File: src/rtl/cdu_pkg.sv
// Shared types and constants for the CDU counter-pulse scheduler.
package cdu_pkg;

    localparam int CHAN_W = 3;

    typedef enum logic [1:0] {
        IDLE,
        ARMED,
        DRIVE
    } state_t;

    // Magnitude limit of a signed pending accumulator of width w.
    function automatic int pend_limit(input int w);
        return (1 << (w - 1)) - 1;
    endfunction

endpackage

File: src/rtl/cdu_count_scheduler_if.sv
// Strobe, request and pulse signals between the counter logic, the timing generator and the AGC.
interface cdu_count_scheduler_if
    import cdu_pkg::*;
#(
    parameter int NCHAN = 5
) ();

    logic              faz1;
    logic              faz2;
    logic              faz3;
    logic              faz4;
    logic              agc_busy;
    logic [NCHAN-1:0]  cnt_up;
    logic [NCHAN-1:0]  cnt_dn;
    logic              clr_err;
    logic              pinc;
    logic              minc;
    logic [CHAN_W-1:0] chan;
    logic [NCHAN-1:0]  ovf;
    logic              phase_err;

    modport master (
        output faz1, faz2, faz3, faz4, agc_busy, cnt_up, cnt_dn, clr_err,
        input  pinc, minc, chan, ovf, phase_err
    );

    modport slave (
        input  faz1, faz2, faz3, faz4, agc_busy, cnt_up, cnt_dn, clr_err,
        output pinc, minc, chan, ovf, phase_err
    );

endinterface

File: src/rtl/cdu_rr_arbiter.sv
// Combinational round-robin pick: first requesting channel at or after ptr, wrapping at NCHAN.
module cdu_rr_arbiter
    import cdu_pkg::*;
#(
    parameter int NCHAN = 5
) (
    input  logic [NCHAN-1:0]  req,
    input  logic [CHAN_W-1:0] ptr,
    output logic [CHAN_W-1:0] grant,
    output logic              valid
);

    always_comb begin
        int idx;
        logic [CHAN_W-1:0] sel;
        // NOTE: every output of a combinational block gets a default first, so no path leaves it unassigned (which would infer a latch).
        grant = '0;
        valid = 1'b0;
        idx   = 0;
        sel   = '0;
        // Scanning from the far end back to ptr leaves the nearest hit as the final assignment.
        for (int i = NCHAN - 1; i >= 0; i--) begin
            idx = int'(ptr) + i;
            if (idx >= NCHAN) idx = idx - NCHAN;
            sel = CHAN_W'(idx);
            if (req[sel]) begin
                grant = sel;
                valid = 1'b1;
            end
        end
    end

endmodule

File: src/rtl/cdu_count_scheduler.sv
// Counter-pulse scheduler: per-channel net-count accumulators shared round-robin onto
// one PINC/MINC slot per FAZ1-FAZ4 digital cycle, with sticky overflow and phase-error flags.
module cdu_count_scheduler
    import cdu_pkg::*;
#(
    parameter int NCHAN  = 5,
    parameter int PEND_W = 3
) (
    input logic                  clk,
    input logic                  rst_n,
    cdu_count_scheduler_if.slave bus
);

    localparam int SUM_W = PEND_W + 2;
    localparam logic signed [SUM_W-1:0] LIM_POS = SUM_W'(pend_limit(PEND_W));
    localparam logic signed [SUM_W-1:0] LIM_NEG = -LIM_POS;
    localparam logic signed [SUM_W-1:0] ONE     = SUM_W'(1);
    localparam logic signed [SUM_W-1:0] ZERO    = '0;

    state_t                   state, state_nxt;
    logic [CHAN_W-1:0]        grant, grant_nxt, rr_ptr, arb_grant, chan_q;
    logic                     dir_up, dir_nxt, arb_valid;
    logic                     pinc_q, minc_q, phase_err_q, err_set, served;
    logic [NCHAN-1:0]         ovf_q, ovf_set, req, neg;
    logic signed [PEND_W-1:0] pending  [NCHAN];
    logic signed [PEND_W-1:0] pend_nxt [NCHAN];
    logic [3:0]               strobes;
    logic                     multi;

    assign strobes = {bus.faz4, bus.faz3, bus.faz2, bus.faz1};
    assign multi   = $countones(strobes) > 1;

    cdu_rr_arbiter #(.NCHAN(NCHAN)) u_arb (
        .req   (req),
        .ptr   (rr_ptr),
        .grant (arb_grant),
        .valid (arb_valid)
    );

    for (genvar c = 0; c < NCHAN; c++) begin : g_acc
        logic signed [SUM_W-1:0]  sum, adj;
        logic signed [PEND_W-1:0] nxt;
        logic                     hit;

        always_comb begin
            adj = ZERO;
            if (served && grant == CHAN_W'(c)) adj = dir_up ? -ONE : ONE;
            sum = $signed({{2{pending[c][PEND_W-1]}}, pending[c]})
                + (bus.cnt_up[c] ? ONE : ZERO) - (bus.cnt_dn[c] ? ONE : ZERO) + adj;
            nxt = sum[PEND_W-1:0];
            hit = 1'b0;
            if (sum > LIM_POS) begin
                nxt = LIM_POS[PEND_W-1:0];
                hit = 1'b1;
            end else if (sum < LIM_NEG) begin
                nxt = LIM_NEG[PEND_W-1:0];
                hit = 1'b1;
            end
        end

        assign pend_nxt[c] = nxt;
        assign ovf_set[c]  = hit;
        assign req[c]      = pending[c] != '0;
        assign neg[c]      = pending[c][PEND_W-1];
    end

    always_comb begin
        state_nxt = state;
        grant_nxt = grant;
        dir_nxt   = dir_up;
        err_set   = 1'b0;
        served    = 1'b0;
        unique case (state)
            IDLE: begin
                if (multi) begin
                    err_set = 1'b1;
                end else if (bus.faz1 && !bus.agc_busy && arb_valid) begin
                    state_nxt = ARMED;
                    grant_nxt = arb_grant;
                    dir_nxt   = !neg[arb_grant];
                end
            end
            ARMED: begin
                if (multi || bus.faz1 || bus.faz4) begin
                    state_nxt = IDLE;
                    err_set   = 1'b1;
                end else if (bus.faz2) begin
                    state_nxt = DRIVE;
                end
            end
            DRIVE: begin
                if (multi || bus.faz1 || bus.faz2) begin
                    state_nxt = IDLE;
                    err_set   = 1'b1;
                end else if (bus.faz4) begin
                    state_nxt = IDLE;
                    served    = 1'b1;
                end
            end
            default: state_nxt = IDLE;
        endcase
    end

    always_ff @(posedge clk or negedge rst_n) begin
        if (!rst_n) begin
            state       <= IDLE;
            grant       <= '0;
            dir_up      <= 1'b0;
            rr_ptr      <= '0;
            pinc_q      <= 1'b0;
            minc_q      <= 1'b0;
            chan_q      <= '0;
            ovf_q       <= '0;
            phase_err_q <= 1'b0;
            // NOTE: this small register array is reset because its cleared value is architecturally visible; large RAM-style arrays would not be.
            for (int c = 0; c < NCHAN; c++) pending[c] <= '0;
        end else begin
            // NOTE: sequential state uses non-blocking assignments so every register samples pre-edge values.
            state       <= state_nxt;
            grant       <= grant_nxt;
            dir_up      <= dir_nxt;
            pinc_q      <= (state_nxt == DRIVE) && dir_nxt;
            minc_q      <= (state_nxt == DRIVE) && !dir_nxt;
            chan_q      <= (state_nxt == DRIVE) ? grant_nxt : '0;
            ovf_q       <= ovf_set | (bus.clr_err ? '0 : ovf_q);
            phase_err_q <= err_set | (phase_err_q & ~bus.clr_err);
            if (served) rr_ptr <= (grant == CHAN_W'(NCHAN - 1)) ? '0 : grant + CHAN_W'(1);
            for (int c = 0; c < NCHAN; c++) pending[c] <= pend_nxt[c];
        end
    end

    assign bus.pinc      = pinc_q;
    assign bus.minc      = minc_q;
    assign bus.chan      = chan_q;
    assign bus.ovf       = ovf_q;
    assign bus.phase_err = phase_err_q;

endmodule
File: src/flat_wrapper.sv
// flat-port wrapper written by rule: the top's interface ports become plain ports
module cdu_count_scheduler_flat import cdu_pkg::*;
#(
    parameter int NCHAN  = 5,
    parameter int PEND_W = 3
)
  (clk, rst_n, bus_faz1, bus_faz2, bus_faz3, bus_faz4, bus_agc_busy, bus_cnt_up, bus_cnt_dn, bus_clr_err, bus_pinc, bus_minc, bus_chan, bus_ovf, bus_phase_err);
  cdu_count_scheduler_if #(.NCHAN(NCHAN)) bus_i ();
  input logic clk;
  input logic rst_n;
  input wire logic [$bits(bus_i.faz1)-1:0] bus_faz1;
  input wire logic [$bits(bus_i.faz2)-1:0] bus_faz2;
  input wire logic [$bits(bus_i.faz3)-1:0] bus_faz3;
  input wire logic [$bits(bus_i.faz4)-1:0] bus_faz4;
  input wire logic [$bits(bus_i.agc_busy)-1:0] bus_agc_busy;
  input wire logic [$bits(bus_i.cnt_up)-1:0] bus_cnt_up;
  input wire logic [$bits(bus_i.cnt_dn)-1:0] bus_cnt_dn;
  input wire logic [$bits(bus_i.clr_err)-1:0] bus_clr_err;
  output wire logic [$bits(bus_i.pinc)-1:0] bus_pinc;
  output wire logic [$bits(bus_i.minc)-1:0] bus_minc;
  output wire logic [$bits(bus_i.chan)-1:0] bus_chan;
  output wire logic [$bits(bus_i.ovf)-1:0] bus_ovf;
  output wire logic [$bits(bus_i.phase_err)-1:0] bus_phase_err;
  assign bus_i.faz1 = bus_faz1;
  assign bus_i.faz2 = bus_faz2;
  assign bus_i.faz3 = bus_faz3;
  assign bus_i.faz4 = bus_faz4;
  assign bus_i.agc_busy = bus_agc_busy;
  assign bus_i.cnt_up = bus_cnt_up;
  assign bus_i.cnt_dn = bus_cnt_dn;
  assign bus_i.clr_err = bus_clr_err;
  assign bus_pinc = bus_i.pinc;
  assign bus_minc = bus_i.minc;
  assign bus_chan = bus_i.chan;
  assign bus_ovf = bus_i.ovf;
  assign bus_phase_err = bus_i.phase_err;
  cdu_count_scheduler #(.NCHAN(NCHAN), .PEND_W(PEND_W)) u_core (.clk(clk), .rst_n(rst_n), .bus(bus_i));
endmodule
File: config.mk
export PLATFORM = ihp-sg13g2
export DESIGN_NAME = cdu_count_scheduler_flat
export DESIGN_NICKNAME = d
export VERILOG_FILES = /design/src/rtl/cdu_pkg.sv /design/src/rtl/cdu_count_scheduler_if.sv /design/src/rtl/cdu_rr_arbiter.sv /design/src/rtl/cdu_count_scheduler.sv /design/src/flat_wrapper.sv
export SDC_FILE = /design/constraint.sdc
export NUM_CORES = 1
export LEC_CHECK = 0
export ABC_AREA = 1
export BUFFER_PORTS_ARGS = -buffer_cell sg13g2_buf_4
export CAP_MARGIN = 20
export CORE_ASPECT_RATIO = 1.4
export CORE_MARGIN = 22
export CORE_UTILIZATION = 25
export DETAILED_ROUTE_END_ITERATION = 6
export GPL_TIMING_DRIVEN = 0
export SLEW_MARGIN = 0
export SYNTH_ARGS = -nofsm -noshare
export SYNTH_HDL_FRONTEND = slang
export SYNTH_SLANG_ARGS = --single-unit
File: constraint.sdc
create_clock -name clk -period 1.8 [get_ports clk]
set_input_delay 0.27 -clock clk [delete_from_list [all_inputs] [get_ports clk]]
set_output_delay 0.27 -clock clk [all_outputs]
set_load 0.02 [all_outputs]
==> flow_metrics.tcl, run 1 <==
set metrics [dict create \
    synth_simple_gate_area_share_pct 35.1 \
    placedCellCount 454 \
    start_util_pct 25.7 \
    hold_path.class "reg2reg" \
    drt-total-wl_um 12000 \
    clock-sinks 35 \
    crit_arrival_ps 1910 \
    yosys-top-cells-area "dfrbpq_1 (34%), nand2_1 (13%), nand3_1 (7.7%)" \
    clockRootBuffer "buf_8" \
    fin_crit_sh_pct 104 \
    synth_compound_gate_area_share_pct 12.9 \
    chipWidth_um 163 \
    maxCapViolCount 0 \
    area.growth.synth_to_final_pct 34.3 \
    synth_ff_type "dfrbpq_1" \
    std_cell_rows 43 \
    synth_area_per_cell_um2 11.9 \
    die_height_um 211 \
    finalSetupViolations 16 \
    drive_above_1_share_pct 24.7 \
    fin_crit_ps 1860 \
    drc 0 \
    synth_top_area_cell "dfrbpq_1" \
    rsz0062_at_grt "yes" \
    drt_iter0_drc 213 \
    cp_max_fo 8 \
    n_fill_cell 1285 \
    grt_pass1_vias 2829 \
    clock-skew-final_ps 5.98 \
    clock_path_buffers 2 \
    synth.yosys.warnings 1 \
    worstPathRequired_ps 1850 \
    slew_violations 0 \
    finalSetupTns_ps -363 \
    route.antenna.remaining_nets 0 \
    synthCells 417 \
    syn-num-nets 435 \
    grt_pass1_wl_um 17300 \
    wl_per_cell_um 21.6 \
    drv_fanout 0 \
    dr_total_vias 3253 \
    finalPower_mw 4.22 \
    synth_top_area_share_pct 34.5 \
    final_cell_count_no_fill 555 \
    cts_tree "built" \
    power.density_nw_per_um2 632 \
    diodes 0 \
    violations "setup timing" \
    core_um2 19300 \
    vdd_drop_max_uv 17500 \
    hpwl_um 8000 \
    numCtsBuffers 9 \
    track_usage_pct 4.32 \
    avgViaCountPerCell 5.86 \
    fmax_mhz 537 \
    synth_mux_area_share_pct 0 \
    nWellTaps 0 \
    synth_comb_area_leader "simple AND/OR/NAND/NOR gates" \
    finalHoldViolCount 0 \
    criticalPathCategory "reg2reg" \
    dieArea_um2 34400 \
    maxSlewHeadroom_pct 87.2 \
    p_leak_nw 826 \
    yosysSeqAreaShare_pct 34.5 \
    nNetsFinal 570 \
    synth-xor-area-share_pct 9.33 \
    grt_antenna_before_repair 0 \
    fin_ws_ps -63.2 \
    port_buffers 28 \
    grt_overflow 0 \
    io_pins 29 \
    outcome "finished with violations" \
    place_congestion 0.483 \
    ys_ff_latch 35 \
    firstDrtPassIters 5 \
    syn_area_um2 4980 \
    clkTransAtPathRegs_ps 30 \
    clk_latency_ps 170 \
    htree_levels 3 \
    grt_max_degree 9 \
    startpoint_type "flop" \
    cp-end-kind "flop" \
    ctsHoldBuffers 0 \
    worst_pin_slew_ps 320 \
    synth_cell_types 26 \
]
per-stage QoR:
step / util (%) / setup WS [ps] / instance area, um^2 / hold slack [ps]
3_5_place_dp: 28.2 / -379 / 5450 / 319
6_report: 34.5 / -63.2 / 6680 / 328
3_3_place_gp: 27.8 / -321 / 5380 / 322
4_1_cts: 31.4 / -6.92 / 6070 / 331
2_1_floorplan: - / -14.1 / 4980 / 315
5_1_grt: 34.5 / -186 / 6680 / 351
power by group:
part           internal, mW  switching, mW  total [mW]
registers              1.45          0.133        1.58
clock network         0.375          0.243       0.620
logic                 0.832           1.19        2.02
total                  2.66           1.57        4.22
Yosys cell counts, types with 7 or more instances:
cell type  count
inv_1         63
nand2b_1       7
nand2_1       90
nor2_1        34
a21oi_1       30
o21ai_1       32
xnor2_1       12
dfrbpq_1      35
nand3_1       42
xor2_1        20
nor3_1        11
area by class of cell:
type                            count  area (um^2)  share of cell area (%)
Timing Repair Buffer              124         1180                    17.7
Buffer                              3         27.2                   0.407
Sequential cell                    35         1720                    25.7
Inverter                           67          425                    6.35
Clock buffer                        9          212                    3.18
Clock inverter                      5         27.2                   0.407
Multi-Input combinational cell    312         3090                    46.3
registers in the layout (all words and copies together), names as in the netlist:
register and cells:
u_core.bus.phase_err 1, u_core.bus.ovf 5, u_core.neg 5, u_core.state 2, u_core.bus.minc 1, u_core.pending 10, u_core.bus.chan 3, u_core.dir_up 1
u_core.rr_ptr 3, u_core.bus.pinc 1, u_core.grant 3
final timing paths:
check	startpoint	to	slack [ps]	cells past startpoint
min reg2reg	u_core.bus.ovf[2]	u_core.bus.ovf[2]	330	2
min in group asynchronous	rst_n	u_core.pending[4]	560	3
min	u_core.bus.ovf[2]	u_core.bus.ovf[2]	330	2
max reg2reg	u_core.rr_ptr[1]	u_core.bus.minc	-60	20
max	u_core.rr_ptr[1]	u_core.bus.minc	-60	20
max in group asynchronous	rst_n	u_core.bus.chan[2]	850	4
placed cells by master (no fill, tap or decap), drive strengths merged, types with 2 or more instances in the layout:
cell type  instances
a21o               4
and2               6
nand3             42
dfrbpq            35
nand4              2
buf              136
nor2              35
nand3b             5
xnor2             12
inv               72
nor2b              7
nor3              13
a21oi             31
xor2              20
nand2             94
nand2b             7
o21ai             32
layer usage:
layer	routed length, um	track usage [%]	vias up
Metal1	-	-	1644
Metal2	6940	12.1	1439
Metal3	3930	5.57	168
Metal4	1110	0.392	2
Metal5	5	0	-
timing repair:
action,in CTS,in global routing
endpoints found under the setup margin,30,28
resized for setup,32,61
pin swaps,18,56
setup buffers,36,59
logic make-up (layout without fill, tap and decap cells):
family	after synthesis	count (layout)
buf+inv	70	208
simple gates	212	212
xor+xnor	32	32
compound gates	68	68
flops	35	35
worst max-delay path: stages, from the launching register on:
cell and delay [ps]:
dfrbpq_1 170, buf_2 80, buf_8 90, a21oi_2 60
nor2_2 90, buf_1 80, buf_1 60, buf_1 70
buf_1 70, buf_1 60, buf_1 70, buf_1 70
buf_1 60, buf_1 60, buf_1 70, nand2_1 120
nand3_1 100, nand3_1 120, nand3_1 90, nand2_1 80
nor2_1 60
Note: power is estimated with default switching activity, not from simulation.
==> inputs of run 2 (changes only) <==
--- a/config.mk
+++ b/config.mk
@@ -8,11 +8,14 @@
 export ABC_AREA = 1
 export BUFFER_PORTS_ARGS = -buffer_cell sg13g2_buf_4
 export CAP_MARGIN = 20
-export CORE_ASPECT_RATIO = 1.4
+export CELL_PAD_IN_SITES_DETAIL_PLACEMENT = 0
+export CELL_PAD_IN_SITES_GLOBAL_PLACEMENT = 2
+export CORE_ASPECT_RATIO = 0.8
 export CORE_MARGIN = 22
 export CORE_UTILIZATION = 25
 export DETAILED_ROUTE_END_ITERATION = 6
 export GPL_TIMING_DRIVEN = 0
+export PLACE_DENSITY_LB_ADDON = 0.1
 export SLEW_MARGIN = 0
 export SYNTH_ARGS = -nofsm -noshare
 export SYNTH_HDL_FRONTEND = slang
==> flow_metrics.tcl, run 2 (same netlist as run 1, synthesis figures left out) <==
set metrics [dict create \
    outcome "finished with violations" \
    violations "setup timing" \
    worstPathRequired_ps 1850 \
    cts_tree "built" \
    drt-total-wl_um 12700 \
    finalSetupTns_ps -910 \
    top_register "u_core.pending" \
    grt_max_degree 9 \
    die_height_um 170 \
    place_congestion 0.496 \
    maxSlewHeadroom_pct 89.9 \
    design_area_um2 6930 \
    largest_reg_flops 10 \
    clk_latency_ps 170 \
    firstDrtPassIters 4 \
    dpl_worst_slack_ps -460 \
    reg2reg_from "u_core.state[1]" \
    clock-skew-final_ps 4.77 \
    worstHoldStart "u_core.bus.ovf[4]" \
    startpoint_type "primary input" \
    hpwl_um 8890 \
    cp_max_fo 3 \
    hold_path.class "reg2reg" \
    htree_levels 3 \
    clockRootBuffer "buf_8" \
    crit_arrival_ps 2030 \
    utilization_pct 35.3 \
    worst_pin_slew_ps 252 \
    final_cell_count_no_fill 567 \
    final_common_cell "buf_1" \
    core_um2 19600 \
    track_usage_pct 4.54 \
    nNetsFinal 582 \
    wl_per_cell_um 22.4 \
    dieArea_um2 34300 \
    route.antenna.remaining_nets 0 \
    power.density_nw_per_um2 598 \
    grt_pass1_wl_um 17800 \
    dr_total_vias 3152 \
    crit_start "bus_faz2" \
    p_leak_nw 826 \
    io_pins 29 \
    clock-sinks 35 \
    placed_area_um2 5450 \
    rsz0062_at_grt "yes" \
    drive_above_1_share_pct 24.5 \
    ctsHoldBuffers 0 \
    placedCellCount 454 \
    drc 0 \
    start_util_pct 25.3 \
    grt_pass1_vias 2930 \
    diodes 0 \
    fin_crit_sh_pct 110 \
    chipWidth_um 202 \
    fin_crit_ps 1970 \
    slew_violations 0 \
    port_buffers 28 \
    numCtsBuffers 9 \
    grt_antenna_before_repair 0 \
    clkTransAtPathRegs_ps 30 \
    std_cell_rows 33 \
    finalSetupViolations 14 \
    drv_fanout 0 \
    finalHoldViolCount 0 \
    grt_overflow 0 \
    nWellTaps 0 \
    vdd_drop_max_uv 6060 \
    drt_iter0_drc 138 \
    finalPower_mw 4.15 \
    avgViaCountPerCell 5.56 \
    fmax_mhz 506 \
    cp-end-kind "flop" \
    clock_path_buffers 2 \
    fin_ws_ps -175 \
    area.growth.synth_to_final_pct 39.3 \
    criticalPathCategory "in2reg" \
    n_fill_cell 1335 \
    final_cell_mix "buf_1 (96), nand2_1 (62), inv_1 (52), nand3_1 (42)" \
    maxCapViolCount 0 \
    r2r_slack_ps -150 \
    holdWs_ps 331 \
]
## run 2: changes by cell type in the layout (fill, tap and decap cells not counted), sizes merged
cell,delta
buf,+12
## run 2: routing by layer
| layer | wire, um | vias to the layer above | GRT usage, % |
|---|---|---|---|
| Metal1 | - | 1661 | - |
| Metal2 | 6200 | 1404 | 10.0 |
| Metal3 | 5920 | 87 | 8.31 |
| Metal4 | 596 | 0 | 0 |
| Metal5 | 0 | - | 0 |
## run 2: where the power goes
part           switching, mW  internal (mW)
Clock                  0.240          0.375
Combinational           1.14          0.804
Sequential             0.137           1.45
Total                   1.52           2.63
## run 2: cell type report
| class | instances | area, um^2 | share of cell area [%] |
|---|---|---|---|
| multi-input combinational | 312 | 3090 | 44.6 |
| sequential | 35 | 1720 | 24.8 |
| timing repair buffer | 137 | 1400 | 20.2 |
| inverter | 67 | 448 | 6.47 |
| clock buffer | 9 | 212 | 3.06 |
| buffer | 2 | 32.7 | 0.471 |
| clock inverter | 5 | 27.2 | 0.393 |
## run 2: worst paths after layout
kind | to | depth (start not counted)
min in group asynchronous | u_core.neg[2] | 2
max in group asynchronous | u_core.bus.pinc | 3
worst max-delay path | u_core.rr_ptr[0] | 24
worst max register to register | u_core.rr_ptr[0] | 24
worst min-delay path | u_core.bus.ovf[4] | 2
worst min register to register | u_core.bus.ovf[4] | 2
## run 2: what timing repair did
action                                  4_1_cts  5_1_grt
endpoints found under the setup margin       29       28
setup buffers                                31       72
pin swaps                                    24       35
gates resized for setup                      50       60
## run 2: critical path: stages
cell and delay, ps:
buf_16 60, inv_8 20, nand3_1 110, nor3_2 170, buf_1 110, buf_1 80
buf_1 70, buf_1 70, buf_1 80, buf_1 70, buf_1 60, buf_1 60
buf_1 60, buf_1 60, buf_1 70, buf_1 60, buf_1 60, buf_1 70
buf_1 70, buf_1 70, buf_1 70, buf_1 80, buf_1 70, o21ai_1 40
==> inputs of run 3 (changes only) <==
--- a/config.mk
+++ b/config.mk
@@ -16,6 +16,7 @@
 export DETAILED_ROUTE_END_ITERATION = 6
 export GPL_TIMING_DRIVEN = 0
 export PLACE_DENSITY_LB_ADDON = 0.1
+export REMOVE_ABC_BUFFERS = 1
 export SLEW_MARGIN = 0
 export SYNTH_ARGS = -nofsm -noshare
 export SYNTH_HDL_FRONTEND = slang
==> flow_metrics.tcl, run 3 (same netlist as run 1, synthesis figures left out) <==
set metrics [dict create \
    outcome "finished with violations" \
    violations "setup timing" \
    final_cell_count_no_fill 555 \
    wl_metal2_um 6280 \
    fin_ws_ps -35.5 \
    nWellTaps 0 \
    crit_arrival_ps 1880 \
    dr_total_vias 2954 \
    critPathSlowestCell "o21ai_1" \
    final_cell_mix "buf_1 (87), nand2_1 (56), inv_1 (51), nand3_1 (42), nand2_2 (38)" \
    maxSlewHeadroom_pct 89.9 \
    maxCapViolCount 0 \
    dpl_worst_slack_ps -454 \
    drc 0 \
    hold_path.class "reg2reg" \
    worstPathCellList "buf_16, inv_8, nand3_1, nor3_2, buf_8, buf_1, nand2_2, nor2_2, nand2_1, nand3_1, o21ai_1, o21ai_1, nand2_1, o21ai_1, a21oi_2, inv_2, nand3_1" \
    firstDrtPassIters 4 \
    nNetsFinal 570 \
    criticalPathCategory "in2reg" \
    startpoint_type "primary input" \
    finalSetupViolations 7 \
    dieArea_um2 34300 \
    area.growth.synth_to_final_pct 36.8 \
    clock_path_buffers 2 \
    avgViaCountPerCell 5.32 \
    die_height_um 170 \
    slew_violations 0 \
    port_buffers 28 \
    finalPower_mw 4.17 \
    power.density_nw_per_um2 613 \
    grt_antenna_before_repair 0 \
    worstPathRequired_ps 1840 \
    final_common_cell "buf_1" \
    worst_pin_slew_ps 254 \
    place_congestion 0.487 \
    grt_max_degree 9 \
    finalSetupTns_ps -154 \
    htree_levels 3 \
    finalHoldViolCount 0 \
    cp_top_family "simple AND/OR/NAND/NOR gates" \
    diodes 0 \
    vdd_drop_max_uv 9690 \
    io_pins 29 \
    clock-sinks 35 \
    drt-total-wl_um 11800 \
    grt_pass1_wl_um 18300 \
    route.antenna.remaining_nets 0 \
    rsz0062_at_grt "yes" \
    grt_pass1_vias 2965 \
    cts_tree "built" \
    fmax_mhz 545 \
    cp_max_fo 5 \
    drive_above_1_share_pct 26.3 \
    clk_latency_ps 170 \
    core_um2 19600 \
    fin_crit_ps 1840 \
    track_usage_pct 4.60 \
    largest_reg_flops 10 \
    p_leak_nw 827 \
    wl_metal4_um 129 \
    std_cell_rows 33 \
    start_util_pct 25.3 \
    wl_per_cell_um 21.3 \
    clkTransAtPathRegs_ps 30 \
    cpPeakStageDelay_ps 210 \
    grt_overflow 0 \
    chipWidth_um 202 \
    n_fill_cell 1373 \
    placedCellCount 451 \
    top_register "u_core.pending" \
    drt_iter0_drc 107 \
    numCtsBuffers 9 \
    cp-end-kind "flop" \
    critPathBufInv 5 \
    hpwl_um 8700 \
    routed-wl-metal3_um 5390 \
    fin_crit_sh_pct 102 \
    clockRootBuffer "buf_8" \
    drv_fanout 0 \
    clock-skew-final_ps 3.58 \
]
==> run 3: cell count changes in the layout (fill, tap and decap cells not counted), sizes merged <==
cell	delta
buf	-12
==> run 3: layout make-up <==
type / count / area [um^2] / area share [%]
Timing Repair Buffer: 127 / 1300 / 19.0
Inverter: 67 / 432 / 6.34
Clock buffer: 9 / 212 / 3.12
Clock inverter: 5 / 27.2 / 0.400
Multi-Input combinational cell: 312 / 3120 / 45.8
Sequential cell: 35 / 1720 / 25.3
==> run 3: worst min-delay path: stages, from the launching register on <==
cell and delay, ps:
dfrbpq_1 180, nand2_1 40, nand3_1 70
==> run 3: path summary, 6_finish.rpt <==
check / slack [ps] / to / cells past startpoint / start
setup / recovery: -40 / u_core.bus.ovf[3] / 17 / bus_faz3
hold / removal: 330 / u_core.bus.ovf[2] / 2 / u_core.bus.ovf[2]
setup reg to reg: -30 / u_core.bus.ovf[3] / 17 / u_core.state[1]
hold reg to reg: 330 / u_core.bus.ovf[2] / 2 / u_core.bus.ovf[2]
max in group asynchronous: 720 / u_core.state[1] / 4 / rst_n
min in group asynchronous: 490 / u_core.pending[9] / 2 / rst_n
==> run 3: where the power goes <==
group | switching [mW] | internal [mW] | total, mW
clock | 0.230 | 0.375 | 0.606
sequential | 0.137 | 1.45 | 1.59
combinational | 1.17 | 0.815 | 1.98
total | 1.53 | 2.64 | 4.17
==> run 3: stage by stage <==
stage                     cell area (um^2)  util (%)  hold slack [ps]
after detailed placement              5420      27.6              316
after floorplan                       4950         -              315
after global placement                5360      27.3              323
after CTS                             6080      31.0              332
final                                 6810      34.7              326
after global routing                  6810      34.7              353
==> run 3: per-layer routing <==
| layer | vias to the layer above | part of all wire [%] | global-route usage, % |
|---|---|---|---|
| Metal4 | 0 | 1.1 | 0 |
| Metal5 | - | 0 | 0 |
| Metal1 | 1635 | - | - |
| Metal3 | 30 | 46 | 7.75 |
| Metal2 | 1289 | 53 | 11.1 |
==> run 3: what timing repair did <==
item                                    CTS  global route
setup buffers                            43            52
pin swaps                                19            48
gates resized for setup                  30            77
endpoints found under the setup margin   30            29
hold buffers                              0             0
